File: src/rtl/timer_pkg.sv
// Shared constants and types for the memory-mapped timer peripheral.
// Offsets are word indices, matching Address[4:2].
package timer_pkg;

  localparam logic [2:0] TH_OFS      = 3'd0;
  localparam logic [2:0] TL_OFS      = 3'd1;
  localparam logic [2:0] TCON_OFS    = 3'd2;
  localparam logic [2:0] SYSTICK_OFS = 3'd5;

  localparam int EN_BIT      = 0;
  localparam int IE_BIT      = 1;
  localparam int IF_BIT      = 2;
  localparam int ONESHOT_BIT = 3;

  typedef enum logic {
    IDLE  = 1'b0,
    COUNT = 1'b1
  } state_t;

endpackage

File: src/rtl/mmio_timer_periph_if.sv
// MEM-stage load/store bus between the CPU (master) and a peripheral (slave).
interface mmio_timer_periph_if;

  logic        MemRead;
  logic        MemWrite;
  logic [31:0] Address;
  logic [31:0] Write_data;
  logic [31:0] Read_data;

  modport master (
    output MemRead,
    output MemWrite,
    output Address,
    output Write_data,
    input  Read_data
  );

  modport slave (
    input  MemRead,
    input  MemWrite,
    input  Address,
    input  Write_data,
    output Read_data
  );

endinterface

File: src/rtl/timer_prescaler.sv
// Divides clk by PRESCALE while run is high; tick marks the last count.
module timer_prescaler #(
  parameter int PRESCALE = 1
) (
  input  logic clk,
  input  logic reset,
  input  logic run,
  output logic tick
);

  localparam int CW = $clog2(PRESCALE) + 1;
  localparam logic [CW-1:0] LAST = CW'(PRESCALE - 1);

  logic [CW-1:0] r_cnt;

  assign tick = run && (r_cnt == LAST);

  // Stopping the timer parks the count at 0 so a restart always waits a full period.
  always_ff @(posedge clk or posedge reset) begin
    if (reset) begin
      r_cnt <= '0;
    end else if (!run || tick) begin
      r_cnt <= '0;
    end else begin
      r_cnt <= r_cnt + 1'b1;
    end
  end

endmodule

File: src/rtl/mmio_timer_periph.sv
// Memory-mapped reloadable timer with prescaler, one-shot mode and level irq.
// Optional free-running SYSTICK counter at offset 0x14 when TIMER_SYSTICK_EN is defined.
module mmio_timer_periph
  import timer_pkg::*;
#(
  parameter logic [31:0] BASE_ADDR = 32'h4000_0000,
  parameter int          PRESCALE  = 1
) (
  input  logic                       clk,
  input  logic                       reset,
  mmio_timer_periph_if.slave         bus,
  output logic                       irq
);

  state_t      r_state;
  logic [31:0] r_th;
  logic [31:0] r_tl;
  logic        r_ie;
  logic        r_if;
  logic        r_oneshot;
  logic        r_irq;

  logic        w_hit;
  logic [2:0]  w_ofs;
  logic        w_wr_th;
  logic        w_wr_tl;
  logic        w_wr_tcon;
  logic        w_tick;
  logic        w_ovf;
  logic        w_ie_nxt;
  logic        w_if_nxt;
  logic [31:0] w_tcon;
  logic [31:0] w_systick;
  logic [31:0] w_rdata;
  logic        w_unused;

  assign w_hit     = (bus.Address[31:5] == BASE_ADDR[31:5]);
  assign w_ofs     = bus.Address[4:2];
  assign w_unused  = &{1'b0, bus.Address[1:0]};
  assign w_wr_th   = bus.MemWrite && w_hit && (w_ofs == TH_OFS);
  assign w_wr_tl   = bus.MemWrite && w_hit && (w_ofs == TL_OFS);
  assign w_wr_tcon = bus.MemWrite && w_hit && (w_ofs == TCON_OFS);

  timer_prescaler #(
    .PRESCALE (PRESCALE)
  ) u_prescaler (
    .clk   (clk),
    .reset (reset),
    .run   (r_state == COUNT),
    .tick  (w_tick)
  );

  // A CPU write to TL on the same edge suppresses both the increment and the overflow.
  assign w_ovf = w_tick && (r_tl == 32'hFFFF_FFFF) && !w_wr_tl;

  // Hardware setting IF beats a software write-1-to-clear on the same edge.
  always_comb begin
    w_ie_nxt = w_wr_tcon ? bus.Write_data[IE_BIT] : r_ie;
    w_if_nxt = (r_if && !(w_wr_tcon && bus.Write_data[IF_BIT])) || w_ovf;
  end

  always_ff @(posedge clk or posedge reset) begin
    if (reset) begin
      r_th <= '0;
      r_tl <= '0;
    end else begin
      if (w_wr_th) begin
        r_th <= bus.Write_data;
      end
      if (w_wr_tl) begin
        r_tl <= bus.Write_data;
      end else if (w_ovf) begin
        r_tl <= r_th;
      end else if (w_tick) begin
        r_tl <= r_tl + 32'd1;
      end
    end
  end

  always_ff @(posedge clk or posedge reset) begin
    if (reset) begin
      r_state   <= IDLE;
      r_ie      <= 1'b0;
      r_if      <= 1'b0;
      r_oneshot <= 1'b0;
      r_irq     <= 1'b0;
    end else begin
      case (r_state)
        IDLE: begin
          if (w_wr_tcon && bus.Write_data[EN_BIT]) begin
            r_state <= COUNT;
          end
        end
        COUNT: begin
          if ((w_wr_tcon && !bus.Write_data[EN_BIT]) || (w_ovf && r_oneshot)) begin
            r_state <= IDLE;
          end
        end
        default: r_state <= IDLE;
      endcase
      if (w_wr_tcon) begin
        r_oneshot <= bus.Write_data[ONESHOT_BIT];
      end
      r_ie  <= w_ie_nxt;
      r_if  <= w_if_nxt;
      r_irq <= w_ie_nxt && w_if_nxt;
    end
  end

`ifdef TIMER_SYSTICK_EN
  logic [31:0] r_systick;

  always_ff @(posedge clk or posedge reset) begin
    if (reset) begin
      r_systick <= '0;
    end else begin
      r_systick <= r_systick + 32'd1;
    end
  end

  assign w_systick = r_systick;
`else
  assign w_systick = '0;
`endif

  always_comb begin
    w_tcon              = '0;
    w_tcon[EN_BIT]      = (r_state == COUNT);
    w_tcon[IE_BIT]      = r_ie;
    w_tcon[IF_BIT]      = r_if;
    w_tcon[ONESHOT_BIT] = r_oneshot;
  end

  // Reads return pre-write register contents when a store hits the same cycle.
  always_comb begin
    w_rdata = '0;
    if (bus.MemRead && w_hit) begin
      case (w_ofs)
        TH_OFS:      w_rdata = r_th;
        TL_OFS:      w_rdata = r_tl;
        TCON_OFS:    w_rdata = w_tcon;
        SYSTICK_OFS: w_rdata = w_systick;
        default:     w_rdata = '0;
      endcase
    end
  end

  assign bus.Read_data = w_rdata;
  assign irq           = r_irq;

endmodule

File: src/flat_wrapper.sv
// flat-port wrapper written by rule: the top's interface ports become plain ports
module mmio_timer_periph_flat import timer_pkg::*;
#(
  parameter logic [31:0] BASE_ADDR = 32'h4000_0000,
  parameter int          PRESCALE  = 1
)
  (clk, reset, irq, bus_MemRead, bus_MemWrite, bus_Address, bus_Write_data, bus_Read_data);
  mmio_timer_periph_if bus_i ();
  input  logic clk;
  input  logic reset;
  output logic irq;
  input wire logic [$bits(bus_i.MemRead)-1:0] bus_MemRead;
  input wire logic [$bits(bus_i.MemWrite)-1:0] bus_MemWrite;
  input wire logic [$bits(bus_i.Address)-1:0] bus_Address;
  input wire logic [$bits(bus_i.Write_data)-1:0] bus_Write_data;
  output wire logic [$bits(bus_i.Read_data)-1:0] bus_Read_data;
  assign bus_i.MemRead = bus_MemRead;
  assign bus_i.MemWrite = bus_MemWrite;
  assign bus_i.Address = bus_Address;
  assign bus_i.Write_data = bus_Write_data;
  assign bus_Read_data = bus_i.Read_data;
  mmio_timer_periph #(.BASE_ADDR(BASE_ADDR), .PRESCALE(PRESCALE)) u_core (.clk(clk), .reset(reset), .bus(bus_i), .irq(irq));
endmodule
File: config.mk
export PLATFORM = asap7
export DESIGN_NAME = mmio_timer_periph_flat
export DESIGN_NICKNAME = d
export VERILOG_FILES = /design/src/rtl/timer_pkg.sv /design/src/rtl/mmio_timer_periph_if.sv /design/src/rtl/timer_prescaler.sv /design/src/rtl/mmio_timer_periph.sv /design/src/flat_wrapper.sv
export SDC_FILE = /design/constraint.sdc
export NUM_CORES = 1
export LEC_CHECK = 0
export BUFFER_PORTS_ARGS = -buffer_cell BUFx4_ASAP7_75t_R
export CAP_MARGIN = 10
export CORE_MARGIN = 1.5
export CORE_UTILIZATION = 61
export CORNER = BC
export CTS_CLUSTER_DIAMETER = 8
export DETAILED_ROUTE_END_ITERATION = 10
export PLACE_DENSITY = 0.87
export SYNTH_ARGS = -nofsm -noshare
export SYNTH_HDL_FRONTEND = slang
export SYNTH_SLANG_ARGS = --single-unit
File: constraint.sdc
# times in ps, capacitances in fF
create_clock -name clk -period 631 [get_ports clk]
set_input_delay 0 -clock clk [delete_from_list [all_inputs] [get_ports clk]]
set_output_delay 0 -clock clk [all_outputs]
set_load 2 [all_outputs]
[Word-level counts from Yosys, hierarchy flattened]
Index checks and enable logic that the tools add are counted.
Storage, ports and cells
  logic and storage cells: 49
  flip-flop bits (word level): 70
Operators by class
  bitwise operators: 2
  multiplexer cells: 10
  reductions and logical operators: 23
  equality and inequality tests: 4
  add/subtract/negate cells: 2
Operators by type and width (count)
  32-bit 2-to-1 mux: 4
  32-bit case mux with 3 select lines: 1
  32-bit by 1-bit adder with 32-bit output, second input constant: 1
  32-bit equality test, second input constant: 1
  27-bit by 26-bit equality test with 1-bit output, second input constant: 1
  1-bit logical AND: 14
  1-bit zero test: 4
  1-bit 2-to-1 mux: 4
  3-bit by 1-bit equality test with 1-bit output, second input constant: 1
  3-bit by 2-bit equality test with 1-bit output, second input constant: 1
  3-bit zero test: 1
  1-bit logical OR: 3
  3-bit nonzero test: 1
  1-bit NOT: 2
  1-bit case mux with 2 select lines: 1
  1-bit adder, second input constant: 1

[Depth between registers and ports, before layout]
Gate-level depths: netlist (run 1).
  depth in word-level cells: 9
  depth in mapped cells: 9
  gate-level depth less buffers: 6

[By module]
A second synthesis (run 1) with hierarchy kept.
Second synthesis, totals
  cells, all modules: 513
  area total of the unflattened synthesis: 70.903 um^2
By module, submodules not included
  mmio_timer_periph: area each 70.757 um^2, cells each 512, instances 1
  timer_prescaler: area each 0.146 um^2, cells each 1, instances 1

[Least setup slack after synthesis (run 1)]
Ideal clock, no wire load.
  path kind: flip-flop to flip-flop
  start: register u_core.r_tl[8]
  end: register u_core.r_tl[15]
  cell stages (with the launch flop): 8
  arrival: 234.1 ps
  period minus slack after synthesis: 248.8 ps
  data required time: 616.3 ps
  buffers on the path: 1
  path slack: 382.2 ps
  path through: DFFASRHQNx1 > OR5x1 > OR3x1 > OR4x1 > BUFx2 > OR3x1 > AOI22x1 > OA21x2
On the way
  cells in the longest elaborated chain, start to end: 5
  elaborated cells between the ends (all ways): 8
  classes of those cells: add/sub: 1; eq/ne: 1; mux: 3; reduce/logical: 3
Ends and longest elaborated chain
  from (decl): RTL line mmio_timer_periph.sv:17  | logic [31:0] r_tl;
  from (signal assigned): RTL line mmio_timer_periph.sv:71  | r_tl <= bus.Write_data;
  from (signal assigned): RTL line mmio_timer_periph.sv:73  | r_tl <= r_th;
  from (signal assigned): RTL line mmio_timer_periph.sv:75  | r_tl <= r_tl + 32'd1;
  branches (longest 5 deep; another with 32-bit by 1-bit adder with 32-bit output)
Several ways; the timed one is not identified. The select of a mux whose other input is x is not followed.
A chain may end at the register's enable or synchronous reset.

[Final worst setup path (run 1)]
  start: register u_core.r_tl[8]
  end: register u_core.r_tl[12]
Same word-level chain as after synthesis.

==> flow_results.org, run 1 <==
** Status
- The flow ran to the end, and the final reports show no timing, DRC or antenna violations.

** Synth
- For this run, the number of Yosys warnings is 1.
- Area share of the largest cell type after synthesis :: 38.04%
- After synthesis, flip-flops and latches occupy 38.04% of the total area.
- Share of synthesized flip-flops with an asynchronous set or reset :: 100.0%
- In the post-synthesis netlist, the biggest area contributors are DFFASRHQNx1, OA22x2, OA21x2.
- Summing the areas of all and, or, nand and nor instances in the mapped netlist gives 25.55% of the synthesized area.
- Total standard cell area after synthesis :: 68.76 um^2
- The average instance in the mapped netlist occupies 0.1378 um^2.
- Synthesis handed over a netlist of 499 instances.
- Commonest cells in the synthesized netlist :: DFFASRHQNx1, NOR2x1, OA21x2
- Post-synthesis xor/xnor area fraction :: 3.499%
- Among all flip-flop cells after synthesis, the most frequent one is DFFASRHQNx1.
- Main combinational cell family by area after synthesis :: compound AO/OA/AOI/OAI gates
- Yosys cell types :: 33
- Of all cell types, the one taking the most synthesized area is DFFASRHQNx1.
- Fraction of the mapped netlist area in compound gates :: 26.48%
- Register bit count reported by yosys :: 69
- Adder-cell share of the synthesized area :: 0%
- In the post-synthesis netlist, the cell with the most instances is DFFASRHQNx1.

** Critical path
- Across all register-to-register paths, the minimum setup slack is 291 ps.
- Worst Path Class, Setup :: reg -> reg
- The worst setup path is launched from a register.
- Data arrives at the worst endpoint at 375 ps.
- Required time reported for the critical path endpoint :: 666 ps
- For this run, the slowest stage of the critical path takes 86 ps.
- STA classifies the critical path endpoint as a register.
- Walking the worst path, the cells encountered are OR5x1 -> OR3x1 -> OR4x1 -> OA211x2 -> NOR3x1 -> AO21x1 -> BUFx2.
- Maximum net fanout on the critical path :: 24
- Together, buffers and inverters on the worst path number 1.
- On the critical path the largest part of the delay comes from simple AND/OR/NAND/NOR gates.
- The slowest stage of the critical path is the OR4x1 cell.

** Finish
- The area growth from synthesis to layout is 33.97%.
- End-of-flow core utilization :: 84.83%
- The post-route netlist has 47.53% of its cells at a drive strength greater than 1.
- Final nets :: 832
- The finished layout holds 844 standard cells, fillers aside.
- Fillers :: 477
- Number of antenna repair diodes :: 0

** STA
- The final count of hold timing violations was 0.
- In this run the tightest slew margin relative to its limit is 25.35%.
- Largest clock skew in the final design :: 4.784 ps
- The number of max-slew violations in the final report is 0.
- Final setup slack of the worst path :: 290.9 ps
- Worst slack on hold paths :: 0.8092 ps
- Setup repair after global routing left no endpoint under its margin.
- The worst path in the final design needs a cycle of 340.1 ps, including I/O delays and setup.
- Setup-violating endpoint count in the final report :: 0
- Summed over all failing endpoints, the final setup total negative slack is 0 ps.
- Of the available clock period, the critical path in the final layout requires 53.90%.
- Worst-margin pin slew :: 238.9 ps
- Based on the critical path, the design can be clocked at up to 2.940 GHz.

** Clocking
- CTS Buf Count :: 9
- After clock tree synthesis, the clock-pin slew on the worst setup and hold paths is 25 ps.
- CTS tree :: built
- Total number of H-tree levels :: 3
- The clock passes through at most 2 buffers.
- Clock sink count :: 69
- The tree is rooted in a BUFx2.
- Buffers added to address setup during post-CTS repair amount to 0.
- Later-pin clock latency in the skew report :: 47 ps

** Floorplan
- Once the floorplan was initialized, standard cells occupied 63.32% of the core.
- Row count :: 38
- Ports :: 101
- Die H :: 13.62 um
- Measured along the x axis, the die boundary spans 13.62 um.
- The die covers 185.4 um^2.
- The region available for standard cell placement spans 108.6 um^2.

** Global route
- The total overflow left after global routing is 0.
- Entering global routing, the biggest net connects 70 pins.
- Wire length of the first global-routing pass :: 2797 um
- Number of global-route vias before repair :: 5834
- Overall routing resource usage :: 11.65%

** Power and ir drop
- For this design the ratio of total power to cell area is 3150 nW/um^2.
- The analysis attributes to cell leakage a power of 57.50 nW.
- VDD sags by at most 0.001471 V.

** Detailed routing
- Number of violations reported at the end of detailed-routing iteration 0 :: 188
- In the routed design, unresolved DRC markers number 0.
- Number of optimization iterations in the first detailed-route pass :: 4
- In the routed layout, each cell is associated on average with a via count of 7.250.
- For this block, the routed nets add up to 1778 um of wire.
- Vias :: 6119
- Final routed wire length divided by cell count :: 2.107 um
- In this run the remaining antenna-violating nets after routing total 0.

** Place
- Buffers placed on the I/O ports in this run total 98.
- At the placement stage, the worst setup path has a slack of 314.4 ps.
- HPWL reported at the end of detailed placement :: 1114 um
- Including well taps, the total number of placed cells is 707.
- The congestion estimate from routability-driven global placement came to 0.5354.

** Hold path
- In this run the worst hold path is classified as in -> async.

** Flow run
- Max-cap violations in this run came to 0.
## placed cells by master (no fill, tap or decap), types with 3 or more instances in the layout
cell type / Yosys / layout
OAI21x1: 4 / 4
OA21x2: 45 / 45
OR3x1: 28 / 27
XNOR2x2: 11 / 11
XOR2x2: 4 / 4
NOR2x1: 51 / 51
AND2x2: 8 / 8
BUFx2: 28 / 132
AND3x1: 13 / 13
AOI21x1: 6 / 6
NOR3x1: 4 / 4
OR4x1: 26 / 26
DFFASRHQNx1: 69 / 69
OA22x2: 32 / 32
AO21x1: 27 / 27
NAND2x1: 38 / 38
TIEHIx1: 1 / 69
AO22x1: 4 / 4
OR5x1: 8 / 8
OA211x2: 16 / 16
BUFx12: 0 / 3
INVx1: 38 / 37
BUFx4: 0 / 98
OR2x2: 9 / 9
AOI211x1: 11 / 11
## where the power goes
group | internal, mW | switching (mW)
Combinational | 0.0277 | 0.0211
Clock | 0.0533 | 0.0572
Sequential | 0.131 | 0.00000401
## final timing paths
kind,from,end,cells past startpoint
min reg2reg,u_core.r_if,u_core.r_if,1
min in group clk,bus_Write_data[31],u_core.r_tl[31],6
max in group asynchronous,reset,u_core.r_tl[15],2
max reg2reg,u_core.r_tl[8],u_core.r_tl[12],7
min,reset,u_core.r_th[29],2
max,u_core.r_tl[8],u_core.r_tl[12],7
## cell families after synthesis
logic type | count (synthesis)
compound gates | 152
flops | 69
other cells | 1
simple gates | 189
xor+xnor | 15
buf+inv | 73
## per-stage QoR
stage / cell area [um^2] / power [mW]
2_1_floorplan: 71.73 / 0.1533
3_3_place_gp: 81.36 / 0.1711
3_5_place_dp: 81.36 / 0.1713
4_1_cts: 91.62 / 0.2881
5_1_grt: 92.12 / 0.2968
6_report: 92.12 / 0.2902
## repair_timing
| action | CTS | global route |
|---|---|---|
| hold endpoints to repair | 69 | 0 |
| resized for setup | 0 | 0 |
| hold buffers | 120 | 0 |
## state kept, by name, indices dropped and copies added, names as in the netlist
register,flops
u_core.irq,1
u_core.r_ie,1
u_core.r_if,1
u_core.r_oneshot,1
u_core.r_state,1
u_core.r_th,32
u_core.r_tl,32
## layer usage
metal	track usage, %	vias to the layer above	wire (um)
M7	0	-	0
M1	-	2241	-
M4	2.858	89	218
M6	0	0	1
M3	25.25	507	938
M5	3.826	2	87
M2	24.71	3280	532
## cell type report
cell class	instances	area (um^2)	share of cell area, %
inverters	38	1.677	1.820
tie cells	69	3.018	3.276
repair buffers	221	19.33	20.99
well taps	76	2.216	2.406
clock buffers	15	1.516	1.646
multi-input cells	356	38.20	41.47
flip-flops and latches	69	26.16	28.40
Note: power is estimated with default switching activity, not from simulation.
==> inputs of run 2 (changes only) <==
Settings changed: CORE_UTILIZATION 61 to 51, PLACE_DENSITY 0.87 to 0.78.
Clock period 631 ps to 300 ps, I/O delays scaled along.
==> flow_results.org, run 2 (synthesis results as in run 1) <==
** Power and ir drop
- Net switching power figure :: 172.7 uW
- Cell leakage power :: 59.68 nW
- Of the total power, the share spent switching nets is 26.46%.
- Cell internal power was estimated by the tool at 480.1 uW.
- Combinational logic burns 15.8% of the power.
- Dividing total power by cell area gives a power density of 6939 nW/um^2.
- Power consumption :: 652.9 uW
- Part of the power in registers :: 42.2%
- The clock network accounts for 42.1% of the total power.
- Peak supply drop :: 0.002781 V

** Critical path
- For this design, the slowest cell found on the critical path is DFFASRHQNx1.
- STA classifies the critical path startpoint as a register.
- CP Buf/Inv Count :: 2
- The setup check on the worst reg-to-reg path leaves a slack of 14 ps.
- Required time reported for the critical path endpoint :: 334 ps
- Cells along the critical path :: OR5x1 -> OR3x1 -> OR4x1 -> BUFx6f -> OA211x2 -> NOR3x1 -> AO21x1 -> BUFx2
- Worst Path Class, Setup :: reg -> reg
- Of all nets on the critical path, the largest fanout is 19.
- STA classifies the critical path endpoint as a register.
- For this run, the slowest stage of the critical path takes 55 ps.
- At the worst endpoint, the arrival time is 319 ps.
- Among cell families on the critical path, the largest total delay comes from simple AND/OR/NAND/NOR gates.

** Finish
- The count of cells in the finished layout, fillers not included, comes to 869.
- Of the cells placed in the final design, the portion with a size suffix greater than 1 is 48.66%.
- In the final layout, the registers with the most flip-flops are u_core.r_th: 32 flops, u_core.r_tl: 32 flops.
- The filler cells instantiated in the layout total 659.
- From synthesis to final layout, the design area changed by 36.83%.
- End-of-flow core utilization :: 71.80%
- Design Area, Final :: 94.08 um^2
- Leaving out fill and tap cells, the most frequent cell in the layout is BUFx2.
- At the end of the flow, the number of nets in the layout was 848.
- The number of antenna diodes in the final layout is 0.
- Most used cells in the layout excluding fill and tap cells :: BUFx2, BUFx4, DFFASRHQNx1, TIEHIx1, NOR2x1

** STA
- Setup repair after global routing left no endpoint under its margin.
- Final-layout setup total negative slack :: 0 ps
- Count of final max-slew check failures :: 0
- Clock period minus final worst setup slack :: 285.7 ps
- Worst-margin pin slew :: 120.8 ps
- Largest clock skew in the final design :: 3.266 ps
- Measured against its own limit, the worst slew margin works out to 62.25%.
- Setup-violating endpoint count in the final report :: 0
- Based on the critical path, the design can be clocked at up to 3.500 GHz.
- Period utilisation layout :: 95.24%
- The final count of hold timing violations came to 0.

** Clocking
- Clock-pin slew was measured on the worst setup and hold paths at 17 ps.
- CTS Buf Count :: 9
- Total number of H-tree levels :: 3
- TritonCTS built the clock tree.
- Later-pin clock latency in the skew report :: 48 ps
- The longest clock path from root to sink contains 2 buffers.
- The number of setup buffers added after CTS is 0.
- Clock tree synthesis found a total of 69 sinks.
- Gates resized during post-CTS repair numbered 0.
- Clock Tree Root :: BUFx4

** Global route
- Pin count of the biggest net entering global routing :: 52
- Summed over all layers, the global routing overflow is 0.
- Overall routing resource usage :: 10.22%
- Number of global-route vias before repair :: 5856
- The first global-routing pass estimated 2820 um of wire.

** Place
- HPWL reported at the end of detailed placement :: 1221 um
- Total of buffers placed on input and output ports :: 98
- # placed instances :: 731
- Placer's final routability congestion estimate :: 0.5516
- After detailed placement, the total cell area comes to 83.28 um^2.

** Floorplan
- The total area inside the core boundary comes to 131.0 um^2.
- Row count :: 42
- 101 I/O pins were placed.
- Overall die width :: 14.61 um
- Area enclosed by the die boundary :: 213.5 um^2
- The die is 14.61 um tall.
- Starting utilization of the core area :: 52.47%

** Detailed routing
- Wire segments on M4 add up to 199 um in the final route.
- Vias :: 6033
- Number of violations reported at the end of detailed-routing iteration 0 :: 109
- After detailed routing, the number of vias per cell comes to 6.942.
- Number of optimization iterations in the first detailed-route pass :: 3
- Total routed wire length on the M2 layer :: 573 um
- The final layout contains routed wiring with a total length of 1758 um.
- Wire segments on M3 add up to 900 um in the final route.
- Post-detailed-route DRC marker count :: 0
- Dividing the detail-routed wire length by the instance count gives 2.023 um.
- Post-route antenna net violation count :: 0

** Hold path
- The tightest min-delay check is of the in -> reg type.

** Flow run
- Total of max-cap violations :: 0

** Status
- Status :: completed
[run 2: final timing paths]
| path | start | end | cells past startpoint |
|---|---|---|---|
| max | u_core.r_tl[9] | u_core.r_tl[12] | 8 |
| min | bus_Write_data[2] | u_core.r_if | 6 |
| max reg2reg | u_core.r_tl[9] | u_core.r_tl[12] | 8 |
| min reg2reg | u_core.r_if | u_core.r_if | 1 |
| max in group asynchronous | reset | u_core.r_th[13] | 5 |
| min in group asynchronous | reset | u_core.irq | 5 |
[run 2: timing repair]
action,CTS,global route
setup endpoints to repair,0,0
hold endpoints to repair,87,0
hold buffers,122,0
[run 2: final cells by class]
type,count,area (um^2),area share [%]
Inverter,38,1.677,1.782
Clock inverter,2,0.1604,0.1705
Timing Repair Buffer,237,20.67,21.97
Clock buffer,14,1.750,1.860
Multi-Input combinational cell,356,38.20,40.60
Sequential cell,69,26.16,27.80
Tie cell,69,3.018,3.208
Tap cell,84,2.449,2.603
[run 2: layer usage]
layer / vias up / GRT usage [%] / share of wire [%]
M7: - / 0 / 0
M6: 0 / 0 / 0
M5: 0 / 3.225 / 4.8
M4: 75 / 2.717 / 11
M3: 450 / 21.86 / 51
M2: 3234 / 21.75 / 33
M1: 2274 / - / -
[run 2: power by group through the flow]
stage	logic (mW)	clock network, mW	registers, mW
after detailed placement	0.0768	0	0.283
after global routing	0.107	0.286	0.275
after floorplan	0.0372	0	0.285
after global placement	0.0761	0	0.283
final	0.103	0.275	0.275
after CTS	0.102	0.275	0.276
[run 2: through the flow]
stage	hold slack (ps)	worst slack (ps)
2_1_floorplan	2.917	51.24
3_3_place_gp	17.32	34.08
3_5_place_dp	17.17	32.17
4_1_cts	1.193	19.16
5_1_grt	1.826	6.750
6_report	2.216	14.27
[run 2: worst register-to-register path, delay by kind of cell (launching register included)]
family,cells,stage delay [ps]
and+or+nand+nor,4,132
DFF,1,55
buffers and inverters,2,40
AOI/OAI and AO/OA,2,45
==> inputs of run 3 (changes only) <==
Settings changed: CORE_UTILIZATION 51 to 30, PLACE_DENSITY 0.78 to unset, TNS_END_PERCENT set to 30.
==> flow_results.org, run 3 (synthesis results as in run 1) <==
** Floorplan
- Ports :: 101
- Area enclosed by the die boundary :: 329.0 um^2
- Starting utilization of the core area :: 30.62%
- In this run the core area contains 55 standard-cell rows.
- Measured along the x axis, the die boundary spans 18.14 um.
- The floorplan step set the die height to 18.14 um.
- The total area inside the core boundary comes to 224.5 um^2.

** Clocking
- Later-pin clock latency in the skew report :: 48 ps
- CTS built an H-tree with a depth of 3.
- Post-cts resize count :: 0
- Deepest clock path buffer count :: 2
- Buffers inserted to repair hold after CTS numbered 121.
- In this run, CTS created clock tree buffers numbering 9.
- Clock transition at path regs :: 17 ps
- In this run the clock root is driven by a BUFx4.
- TritonCTS built the clock tree.
- Clock tree synthesis found a total of 69 sinks.
- Buffers added to address setup during post-CTS repair amount to 0.

** Power and ir drop
- Net switching power figure :: 172.7 uW
- Summed over all cells, the static leakage comes to 58.99 nW.
- Power consumption :: 680.9 uW
- Sequential cells burn 40.4% of the power.
- Switching share of total power :: 25.36%
- Peak supply drop :: 0.002419 V
- For this design the ratio of total power to cell area is 7201 nW/um^2.
- Per report_power, the combinational group accounts for 15.2% of the total.
- Fraction of power consumed by the clock network :: 44.4%
- Cell-internal power :: 508.1 uW

** Global route
- For this run the aggregate overflow at the end of global routing stands at 0.
- Global routing used 6.820% of the available tracks.
- Number of global-route vias before repair :: 5829
- The first global-routing pass estimated 2895 um of wire.
- Pin count of the biggest net entering global routing :: 41

** Finish
- Fraction of final layout cells with drive strength greater than 1 :: 48.40%
- For this run, the post-layout net count is 844.
- Synth-to-layout area growth :: 37.51%
- End-of-flow core utilization :: 42.11%
- 0 antenna diodes ended up in the layout.
- Leaving out fill and tap cells, the most frequent cell in the layout is BUFx2.
- Count of non-filler cells in the finished layout :: 891
- Once layout is done, the placed cells without fillers occupy 94.55 um^2.
- Counting the fill cells in the layout gives 1123.
- In the final layout, the registers with the most flip-flops are u_core.r_th: 32 flops, u_core.r_tl: 32 flops.
- Most used cells in the layout excluding fill and tap cells :: BUFx2, BUFx4, DFFASRHQNx1, TIEHIx1, NOR2x1

** Status
- The run finished with clean final reports.

** STA
- The number of max-slew violations in the final report was 0.
- Worst-margin pin slew :: 150.7 ps
- Setup violations remaining at the end of the flow were counted as 0.
- Across the routed clock network, the largest skew measured is 3.864 ps.
- Unrepaired setup endpoints after global routing :: no
- Final hold violations :: 0
- Worst rel slew slack :: 52.92%
- Final-layout setup total negative slack :: 0 ps
- Subtracting the final worst setup slack from the clock period gives 284.3 ps.
- For this run, the top clock speed supported by timing is 3.517 GHz.
- Final setup slack of the worst path :: 15.68 ps
- Period utilisation layout :: 94.77%
- Worst slack on hold paths :: 2.542 ps

** Detailed routing
- After the first detailed-routing iteration, the DRC count stood at 132.
- Summed over all layers, the routed wires come to 1862 um.
- Post-detailed-route DRC marker count :: 0
- Summing over every cut layer, the via total after detailed routing is 6047.
- Final routed wire length divided by cell count :: 2.090 um
- After detailed routing, the number of vias per cell comes to 6.787.
- Post-route antenna net violation count :: 0
- The pre-antenna-repair detailed-routing pass consisted of 4 iterations.

** Place
- Area after DPL :: 83.60 um^2
- # placed instances :: 754
- Total of buffers placed on input and output ports :: 98
- Prior to clock tree synthesis, the placed netlist has a worst setup slack of 31.41 ps.
- HPWL reported at the end of detailed placement :: 1333 um
- Routability-driven placement finished with a final weighted congestion of 0.5615.

** Critical path
- In this run the worst path has a maximum fanout of 16.
- Startpoint Class :: register
- STA classifies the critical path endpoint as a register.
- The cell that appears most often on the critical path is OR4x1.
- The critical path is of the reg -> reg type.
- Arrival time at the worst endpoint :: 320 ps
- Required time reported for the critical path endpoint :: 336 ps
- Cells along the critical path :: OR4x1 -> OR2x2 -> OR4x1 -> BUFx3 -> OA211x2 -> AOI211x1 -> AO21x1 -> BUFx2
- In this design, the stage delay of the slowest critical-path cell is 59 ps.
- The cell family contributing the most delay on the critical path is simple AND/OR/NAND/NOR gates.
- The largest individual stage delay along the critical path comes from the cell DFFASRHQNx1.
- The critical path contains buffers and inverters numbering 2 combined.

** Hold path
- Hold Crit Class :: in -> reg

** Flow run
- The tool flagged a number of max-cap violations equal to 0.
run 3: cell types whose count changed in the layout (fill, tap and decap cells not counted), sizes merged:
cell	change
BUF	-3
INV	-1
run 3: layout make-up:
type / instances / area [um^2] / area share [%]
tap: 110 / 3.208 / 3.392
inverter: 38 / 1.677 / 1.773
sequential: 69 / 26.16 / 27.66
clock buffer: 15 / 2.041 / 2.159
multi-input combinational: 356 / 38.20 / 40.40
timing repair buffer: 233 / 20.16 / 21.33
tie: 69 / 3.018 / 3.192
clock inverter: 1 / 0.08748 / 0.09252
run 3: worst min-delay path: cells and delay by family:
kind                   cells  cell delay (ps)
buffers and inverters      4               46
and+or+nand+nor            1                8
AOI/OAI and AO/OA          1                8
run 3: power by group through the flow:
stage / registers, mW / logic [mW] / clock network [mW]
2_1_floorplan: 0.285 / 0.0372 / 0
3_5_place_dp: 0.283 / 0.0775 / 0
3_3_place_gp: 0.283 / 0.0775 / 0
5_1_grt: 0.275 / 0.108 / 0.316
4_1_cts: 0.275 / 0.103 / 0.305
6_report: 0.275 / 0.103 / 0.302
run 3: path summary, 6_finish.rpt:
| path | from | end | slack, ps | cells past startpoint |
|---|---|---|---|---|
| max in group asynchronous | reset | u_core.r_oneshot | 213 | 5 |
| min in group asynchronous | reset | u_core.r_th[30] | 9 | 4 |
| min | bus_Write_data[2] | u_core.r_if | 3 | 6 |
| max reg2reg | u_core.r_tl[0] | u_core.r_tl[1] | 16 | 8 |
| max | u_core.r_tl[0] | u_core.r_tl[1] | 16 | 8 |
| min reg2reg | u_core.r_if | u_core.r_if | 40 | 1 |
run 3: per-layer routing:
metal  global-route usage, %  up-vias  wire (um)
M5                     1.812        0         81
M3                     14.41      338        930
M6                         0        0          0
M4                     2.105       74        150
M1                         -     2266          -
M2                     14.77     3369        699
M7                         0        -          0
